==> src/rtl/fpga_row_cfg_loader.sv <==
// ---------------------------------------------------------------------------
// fpga_row_cfg_loader
//
// Purpose: byte-serial configuration loader for one FPGA row. Bytes arrive
// over a valid/ready handshake and are assembled LSB-first in a shadow
// register. When the last byte is in, the whole configuration is committed to
// the row's three configuration buses on a single edge. The row therefore
// never sees a half-loaded configuration, and it keeps running on the old
// configuration while a reload is in progress.
//
// Optional feature, selected by the macro FPGA_CFG_CRC_EN:
//   defined   - one CRC-8 trailer byte follows the data bytes. The CRC uses
//               poly 0x07, init 0x00, MSB-first, with no reflection and no
//               final XOR. A mismatch rejects the load.
//   undefined - there is no CRC logic and cfg_error is tied to 0.
//
// Ports:
//   clk        in   1         clock, rising edge
//   rst        in   1         synchronous active-high reset
//   start      in   1         begins a load; sampled only in IDLE
//   din        in   8         bitstream byte
//   din_valid  in   1         din holds a byte
//   din_ready  out  1         loader accepts a byte this cycle
//   busy       out  1         state is not IDLE
//   cfg_done   out  1         last load committed (level)
//   cfg_error  out  1         last load rejected by CRC (level)
//   brbselect  out  BRB_BITS  active routing-block configuration
//   bsbselect  out  BSB_BITS  active switch-block configuration
//   lbselect   out  LB_BITS   active logic-block configuration
// ---------------------------------------------------------------------------
module fpga_row_cfg_loader #(
  parameter int wire_width = 3,
  parameter int fpga_width = 5
) (
  input  logic                                                    clk,
  input  logic                                                    rst,
  input  logic                                                    start,
  input  logic [7:0]                                              din,
  input  logic                                                    din_valid,
  output logic                                                    din_ready,
  output logic                                                    busy,
  output logic                                                    cfg_done,
  output logic                                                    cfg_error,
  output logic [fpga_width*wire_width*12-1:0]                     brbselect,
  output logic [(fpga_width-1)*wire_width*wire_width*12-1:0]      bsbselect,
  output logic [(fpga_width-1)*5-1:0]                             lbselect
);

  localparam int BRB_BITS = fpga_width * wire_width * 12;
  localparam int BSB_BITS = (fpga_width - 1) * wire_width * wire_width * 12;
  localparam int LB_BITS  = (fpga_width - 1) * 5;
  localparam int CFG_BITS = BRB_BITS + BSB_BITS + LB_BITS;
  localparam int NBYTES   = (CFG_BITS + 7) / 8;
  localparam int CW       = $clog2(NBYTES + 1);

`ifdef FPGA_CFG_CRC_EN
  typedef enum logic [1:0] {IDLE, LOAD, CHECK, COMMIT} state_t;
`else
  typedef enum logic [1:0] {IDLE, LOAD, COMMIT} state_t;
`endif

  state_t                state_reg, state_next;
  logic [CW-1:0]         cnt_reg, cnt_next;
  logic                  done_reg, done_next;
  logic                  byte_we;
  logic                  commit;
  logic [CFG_BITS-1:0]   shadow_reg, shadow_next;
  logic [BRB_BITS-1:0]   brb_reg;
  logic [BSB_BITS-1:0]   bsb_reg;
  logic [LB_BITS-1:0]    lb_reg;

`ifdef FPGA_CFG_CRC_EN
  logic [7:0]            crc_reg, crc_next;
  logic                  error_reg, error_next;

  // Folds one byte into the CRC. The CRC is shifted MSB-first with poly x^8+x^2+x+1.
  function automatic logic [7:0] crc8_update(input logic [7:0] crc, input logic [7:0] b);
    logic [7:0] c;
    c = crc ^ b;
    for (int i = 0; i < 8; i++) begin
      c = c[7] ? ((c << 1) ^ 8'h07) : (c << 1);
    end
    return c;
  endfunction
`endif

  // Next-state and control logic.
  always_comb begin
    state_next = state_reg;
    cnt_next   = cnt_reg;
    done_next  = done_reg;
    byte_we    = 1'b0;
    commit     = 1'b0;
`ifdef FPGA_CFG_CRC_EN
    crc_next   = crc_reg;
    error_next = error_reg;
`endif
    case (state_reg)
      IDLE: begin
        if (start) begin
          cnt_next   = '0;
          done_next  = 1'b0;
`ifdef FPGA_CFG_CRC_EN
          crc_next   = 8'h00;
          error_next = 1'b0;
`endif
          state_next = LOAD;
        end
      end
      LOAD: begin
        // din_ready is always high here, so a valid byte is always accepted.
        if (din_valid) begin
          byte_we  = 1'b1;
          cnt_next = cnt_reg + 1'b1;
`ifdef FPGA_CFG_CRC_EN
          crc_next = crc8_update(crc_reg, din);
`endif
          if (cnt_reg == CW'(NBYTES - 1)) begin
`ifdef FPGA_CFG_CRC_EN
            state_next = CHECK;
`else
            state_next = COMMIT;
`endif
          end
        end
      end
`ifdef FPGA_CFG_CRC_EN
      CHECK: begin
        if (din_valid) begin
          if (din == crc_reg) begin
            state_next = COMMIT;
          end else begin
            error_next = 1'b1;
            state_next = IDLE;
          end
        end
      end
`endif
      COMMIT: begin
        commit     = 1'b1;
        done_next  = 1'b1;
        state_next = IDLE;
      end
      default: state_next = IDLE;
    endcase
  end

  // Shadow byte lanes. A lane is written only while the counter selects it.
  // Bits of the last byte that lie beyond CFG_BITS have no lane and are dropped.
  for (genvar gi = 0; gi < NBYTES; gi++) begin : g_lane
    localparam int LO = gi * 8;
    localparam int HI = (LO + 7 < CFG_BITS) ? LO + 7 : CFG_BITS - 1;
    assign shadow_next[HI:LO] = (byte_we && cnt_reg == CW'(gi)) ? din[HI-LO:0]
                                                                : shadow_reg[HI:LO];
  end

  // The shadow register does not need reset. It is never visible until a
  // complete load has overwritten every lane.
  always_ff @(posedge clk) begin
    shadow_reg <= shadow_next;
  end

  always_ff @(posedge clk) begin
    if (rst) begin
      state_reg <= IDLE;
      cnt_reg   <= '0;
      done_reg  <= 1'b0;
      brb_reg   <= '0;
      bsb_reg   <= '0;
      lb_reg    <= '0;
`ifdef FPGA_CFG_CRC_EN
      crc_reg   <= 8'h00;
      error_reg <= 1'b0;
`endif
    end else begin
      state_reg <= state_next;
      cnt_reg   <= cnt_next;
      done_reg  <= done_next;
`ifdef FPGA_CFG_CRC_EN
      crc_reg   <= crc_next;
      error_reg <= error_next;
`endif
      if (commit) begin
        brb_reg <= shadow_reg[BRB_BITS-1:0];
        bsb_reg <= shadow_reg[BRB_BITS +: BSB_BITS];
        lb_reg  <= shadow_reg[CFG_BITS-1 -: LB_BITS];
      end
    end
  end

  // These outputs decode registered state only, so no input reaches an output combinationally.
`ifdef FPGA_CFG_CRC_EN
  assign din_ready = (state_reg == LOAD) || (state_reg == CHECK);
  assign cfg_error = error_reg;
`else
  assign din_ready = (state_reg == LOAD);
  assign cfg_error = 1'b0;
`endif
  assign busy      = (state_reg != IDLE);
  assign cfg_done  = done_reg;
  assign brbselect = brb_reg;
  assign bsbselect = bsb_reg;
  assign lbselect  = lb_reg;

endmodule

==> config.mk <==
export PLATFORM = asap7
export DESIGN_NAME = fpga_row_cfg_loader
export DESIGN_NICKNAME = d
export VERILOG_FILES = /design/src/rtl/fpga_row_cfg_loader.sv
export SDC_FILE = /design/constraint.sdc
export NUM_CORES = 2
export LEC_CHECK = 0
export ABC_AREA = 0
export BUFFER_PORTS_ARGS = -buffer_cell BUFx2_ASAP7_75t_R
export CAP_MARGIN = 20
export CELL_PAD_IN_SITES_DETAIL_PLACEMENT = 1
export CELL_PAD_IN_SITES_GLOBAL_PLACEMENT = 1
export CORE_MARGIN = 1.5
export CORE_UTILIZATION = 40
export CORNER = WC
export CTS_CLUSTER_DIAMETER = 50
export DETAILED_ROUTE_END_ITERATION = 8
export GPL_ROUTABILITY_DRIVEN = 0
export PLACE_DENSITY_LB_ADDON = 0.2
export SYNTH_ARGS = -nofsm -noshare
export SYNTH_HDL_FRONTEND = slang
export SYNTH_SLANG_ARGS = --single-unit
==> constraint.sdc <==
# times in ps, capacitances in fF
create_clock -name clk -period 440 [get_ports clk]
set_input_delay 88 -clock clk [delete_from_list [all_inputs] [get_ports clk]]
set_output_delay 88 -clock clk [all_outputs]
set_load 10 [all_outputs]
Word level (Yosys, flattened, before mapping):

Index checks and enable logic that the tools add are counted.

* $add $sub $neg: 1
* eq/ne operators: 83
* multiplexer cells: 12
* reduce and logical (&&, ||, !) cells: 87

Operator list (number)
* 7-bit by 6-bit equality test with 1-bit output, second input constant: 32
* 7-bit by 5-bit equality test with 1-bit output, second input constant: 16
* 7-bit equality test, second input constant: 15
* 1-bit logical AND: 79
* 7-bit by 4-bit equality test with 1-bit output, second input constant: 8
* 7-bit by 3-bit equality test with 1-bit output, second input constant: 4
* 7-bit by 2-bit equality test with 1-bit output, second input constant: 2
* 7-bit 2-to-1 mux: 2
* 7-bit case mux with 2 select lines: 1
* 7-bit by 1-bit adder with 7-bit output, second input constant: 1
* 7-bit by 1-bit equality test with 1-bit output, second input constant: 1
* 7-bit logical NOT: 1
* 2-bit 2-to-1 mux: 3
* 3-bit AND reduction: 2
* 2-bit nonzero test: 3
* 1-bit 2-to-1 mux: 4
* 2-bit != test, second input constant: 2
* 2-bit case mux with 2 select lines: 1
* 2-bit by 1-bit equality test with 1-bit output, second input constant: 1
* 2-bit equality test, second input constant: 1
* 2-bit logical NOT: 1
* 2-bit by 1-bit != test with 1-bit output, second input constant: 1
* 1-bit case mux with 2 select lines: 1
* 2-bit AND reduction: 1

* register bits after elaboration: 1274
* output and inout bits: 636
* logic and storage cells: 268

Depth between registers and ports, before layout:

* depth in word-level cells: 4
* gate-level depth with buffers: 8

Worst setup path after synthesis:

OpenSTA, ideal clock, no wires.

* path kind: register -> register
* start: register state_reg[0]
* end: register cnt_reg[1]
* setup time: 29.5 ps
* data arrival time: 391.2 ps
* setup slack: 19.2 ps
* stages on the path, launching flop included: 6
* clock period less this slack: 420.8 ps
* path through: DFFHQNx1 -> BUFx3 -> BUFx2 -> NAND2x1 -> OA21x2 -> AND3x1

* word-level cells in the longest chain between the ends: 3
* elaborated cells on any way between the ends: 7

Ends and longest elaborated chain
* start: declaration: RTL line 62 `state_t state_reg, state_next;`
* start signal: assignment: RTL line 176 `state_reg <= state_next;`
* 2-bit by 1-bit equality test with 1-bit output / 2-bit logical NOT (equally long branches): RTL line 98 `case (state_reg)`
* 2-bit != test (no source line) / 2-bit nonzero test (equally long branches)
* 3-bit AND reduction (no source line)
* end signal: assignment: RTL line 177 `cnt_reg <= cnt_next;`
* end: declaration: RTL line 63 `logic [CW-1:0] cnt_reg, cnt_next;`

Parallel ways exist; a longest one is shown, timed or not.
A chain may end at the register's enable or synchronous reset.

Final worst setup path:

* start: register state_reg[0]
* end: register shadow_reg[26]

* word-level cells in the longest chain between the ends: 3

Ends and longest elaborated chain
* 2-bit by 1-bit equality test with 1-bit output: RTL line 98
* 1-bit 2-to-1 mux: RTL line 98
* 1-bit logical AND: RTL line 153 `assign shadow_next[HI:LO] = (byte_we && cnt_reg == CW'(gi)) ? din[HI-LO:0]`
* end signal: assignment: RTL line 160 `shadow_reg <= shadow_next;`
* end: declaration: RTL line 67 `logic [CFG_BITS-1:0] shadow_reg, shadow_next;`

Every way passes these cells.

==> flow_summary.ini <==
[run_status]
outcome = finished with violations
violations = negative setup slack

[die]
start_util_pct = 40.3
dieArea_um2 = 2220
top_level_ports = 648
core_area_um2 = 1930
die_w_um = 47.1
placementRows = 162
die_h_um = 47.1

[place]
post-place-ws_ps = -13.1
dpl.hpwl_um = 14500
portBuffers = 646

[global_routing]
grt_util_all_layers_pct = 10.9
first_global_vias = 46200
grt_max_degree = 84
grt_pass1_wl_um = 29900
grt_overflow = 0

[synthesis]
synth-async-reset-ratio_pct = 0
yosysTopAreaCell = DFFHQNx1
synthTopCellsByArea = DFFHQNx1, OA211x2, BUFx2
syn-num-nets = 6102
avgSynthCellArea_um2 = 0.128
synth_most_common_cell = DFFHQNx1
ys_types = 32
ys_seq_area_share_pct = 47.8
ys_ff_latch = 1274
synthCells = 6090
synth_area_um2 = 777
synth.top_cell.area_share_pct = 47.8
yosys-top-cells-count = DFFHQNx1, INVx1, BUFx2
synth-main-ff-cell = DFFHQNx1
yosys_warnings = 1

[sta]
whs_ps = 30.0
clock.fmax_mhz = 2110
worst_pin_slew_ps = 251
finalWorstSetupSlack_ps = -33.0
period_share_pct = 108
rsz0062_at_grt = yes
maxSlewViolCount = 0
post-route-min-period_ps = 473
skew_ps = 13.9
setup_violations = 550
relSlewSlack_pct = 21.6
finalHoldViolations = 0

[clock_network]
cts_inserted_buffers = 74
cts_buffer_depth = 3
clkTransAtPathRegs_ps = 23
clk_latency_ps = 137
cts-root-buf = BUFx16f
h-tree-depth = 3
cts_tree = built
clock-sinks = 1274

[route]
wl_m3_um = 10200
route.m4.wl_um = 1700
first_pass_iters = 4
drc = 0
wl_um = 21300
drt_iter0_markers = 1175
vias = 52200
viasPerCell = 7.89
ant_nets = 0
drt-m2-wl_um = 8850
wl_per_cell_um = 3.23

[hold_path]
worstHoldEndpoint = shadow_reg[360]$_DFFE_PP_
holdCritPathClass = input port to flop
min_from = din[0]
hold_depth = 2

[finish]
multiInputGateArea_um2 = 273
fin_nets = 6162
drive_above_1_share_pct = 36.9
antenna_cells = 0
fill_cells = 11700
syn2layout_area_growth_pct = 10.8
regArea_um2 = 372
largest_register_ffs = 632

[setup_path]
startpoint_type = flop
r2r-start = state_reg[0]$_SDFFE_PP0P_
cp.required_ps = 548
cp_common_cell = BUFx6f
crit_arrival_ps = 581
end_kind = flop
max_stage_delay_ps = 113
crit_start = state_reg[0]$_SDFFE_PP0P_
r2r-end = shadow_reg[26]$_DFFE_PP_
crit_type = flop to flop
cp_slowest_cell = DFFHQNx3
crit_chain = BUFx6f > INVx8 > BUFx6f > AND5x2 > BUFx6f > BUFx12f > BUFx6f > BUFx12f > AND3x1 > AO21x1
r2r_slack_ps = -33
worstRegToRegCells = 10
cp_max_fo = 8

[power_and_ir_drop]
ir_drop_mv = 3.89
power_leakage_uw = 13.8
power_density_nw_per_um2 = 6650
power_uw = 5720

[job]
cap_violations = 0
-- metal layers --
layer | up-vias | track usage [%] | share of wire [%]
M1 | 19300 | - | -
M2 | 29800 | 25.9 | 41
M3 | 2515 | 22.2 | 48
M4 | 505 | 3.21 | 8.0
M5 | 0 | 1.86 | 2.6
M6 | 0 | 0 | 0
M7 | - | 0 | 0
-- critical path: cells and delay by family, from the launching register on --
family          cells  cell delay, ps
compound gates      1              26
flops               1             113
simple gates        2              91
buf+inv             7             200
-- power breakdown --
part | internal (uW) | switching, uW | leakage [uW]
clock | 1710 | 983 | 0.961
sequential | 2740 | 17.8 | 3.40
combinational | 96.2 | 162 | 9.44
-- cell type report --
| type | instances | area share (%) |
|---|---|---|
| sequential | 1274 | 43.2 |
| clock inverter | 11 | 0.173 |
| timing repair buffer | 1099 | 13.3 |
| multi-input combinational | 2677 | 31.7 |
| inverter | 1023 | 5.24 |
| tap | 406 | 1.38 |
| tie | 1 | 0.00508 |
| clock buffer | 124 | 4.96 |
-- how the worst max path moves through the flow --
| stage | slack [ps] | end |
|---|---|---|
| 4_1_cts | -42 | busy |
| 3_3_place_gp | -12 | bsbselect[249]$_SDFFE_PP0P_ |
| 6_report | -33 | shadow_reg[26]$_DFFE_PP_ |
| 3_5_place_dp | -13 | bsbselect[180]$_SDFFE_PP0P_ |
| 2_1_floorplan | 19 | cnt_reg[1]$_SDFFE_PP0P_ |
| 5_1_grt | -48 | din_ready |
-- cell usage in the layout (no fill, tap or decap), types with 5 or more instances in the layout --
| cell type | n |
|---|---|
| BUFx6f | 124 |
| AOI21x1 | 256 |
| BUFx24 | 80 |
| OR3x1 | 172 |
| OA211x2 | 632 |
| AND4x1 | 11 |
| AO21x2 | 298 |
| NAND2x2 | 47 |
| BUFx3 | 60 |
| BUFx12f | 116 |
| AND2x2 | 5 |
| BUFx4f | 26 |
| AO21x1 | 547 |
| BUFx2 | 764 |
| BUFx5 | 13 |
| INVx3 | 6 |
| AND2x4 | 33 |
| OA21x2 | 20 |
| BUFx10 | 15 |
| BUFx16f | 12 |
| INVx1 | 1017 |
| BUFx4 | 11 |
| DFFHQNx1 | 1272 |
| NAND2x1 | 257 |
| AND3x1 | 371 |
| AND5x2 | 11 |
-- through the flow --
step / utilization (%) / setup TNS, ps / std cells / area [um^2]
2_1_floorplan: - / 0 / 6090 / 777
3_3_place_gp: 40.5 / -612 / 6343 / 780
3_5_place_dp: 40.5 / -1415 / 6343 / 780
4_1_cts: 43.7 / -10861 / 6534 / 841
5_1_grt: 44.7 / -14205 / 6615 / 860
6_report: 44.7 / -6256 / 6615 / 860
-- logic make-up (layout without fill, tap and decap cells) --
group | after synthesis | count (layout) | synth area share (%)
buf+inv | 2138 | 2257 | 17.4
compound gates | 1760 | 1760 | 23.8
flops | 1274 | 1274 | 47.8
simple gates | 917 | 917 | 10.9
other cells | 1 | 1 | 0.00563
-- timing repair --
| item | in CTS | in global routing |
|---|---|---|
| hold buffers | 2 | 0 |
| hold endpoints to repair | 1 | 0 |
| gates cloned | 21 | 23 |
| gates resized for setup | 211 | 212 |
| endpoints found under the setup margin | 402 | 1202 |
| pin swaps | 5 | 40 |
| setup buffers | 34 | 61 |
Note: power is estimated with default switching activity, not from simulation.
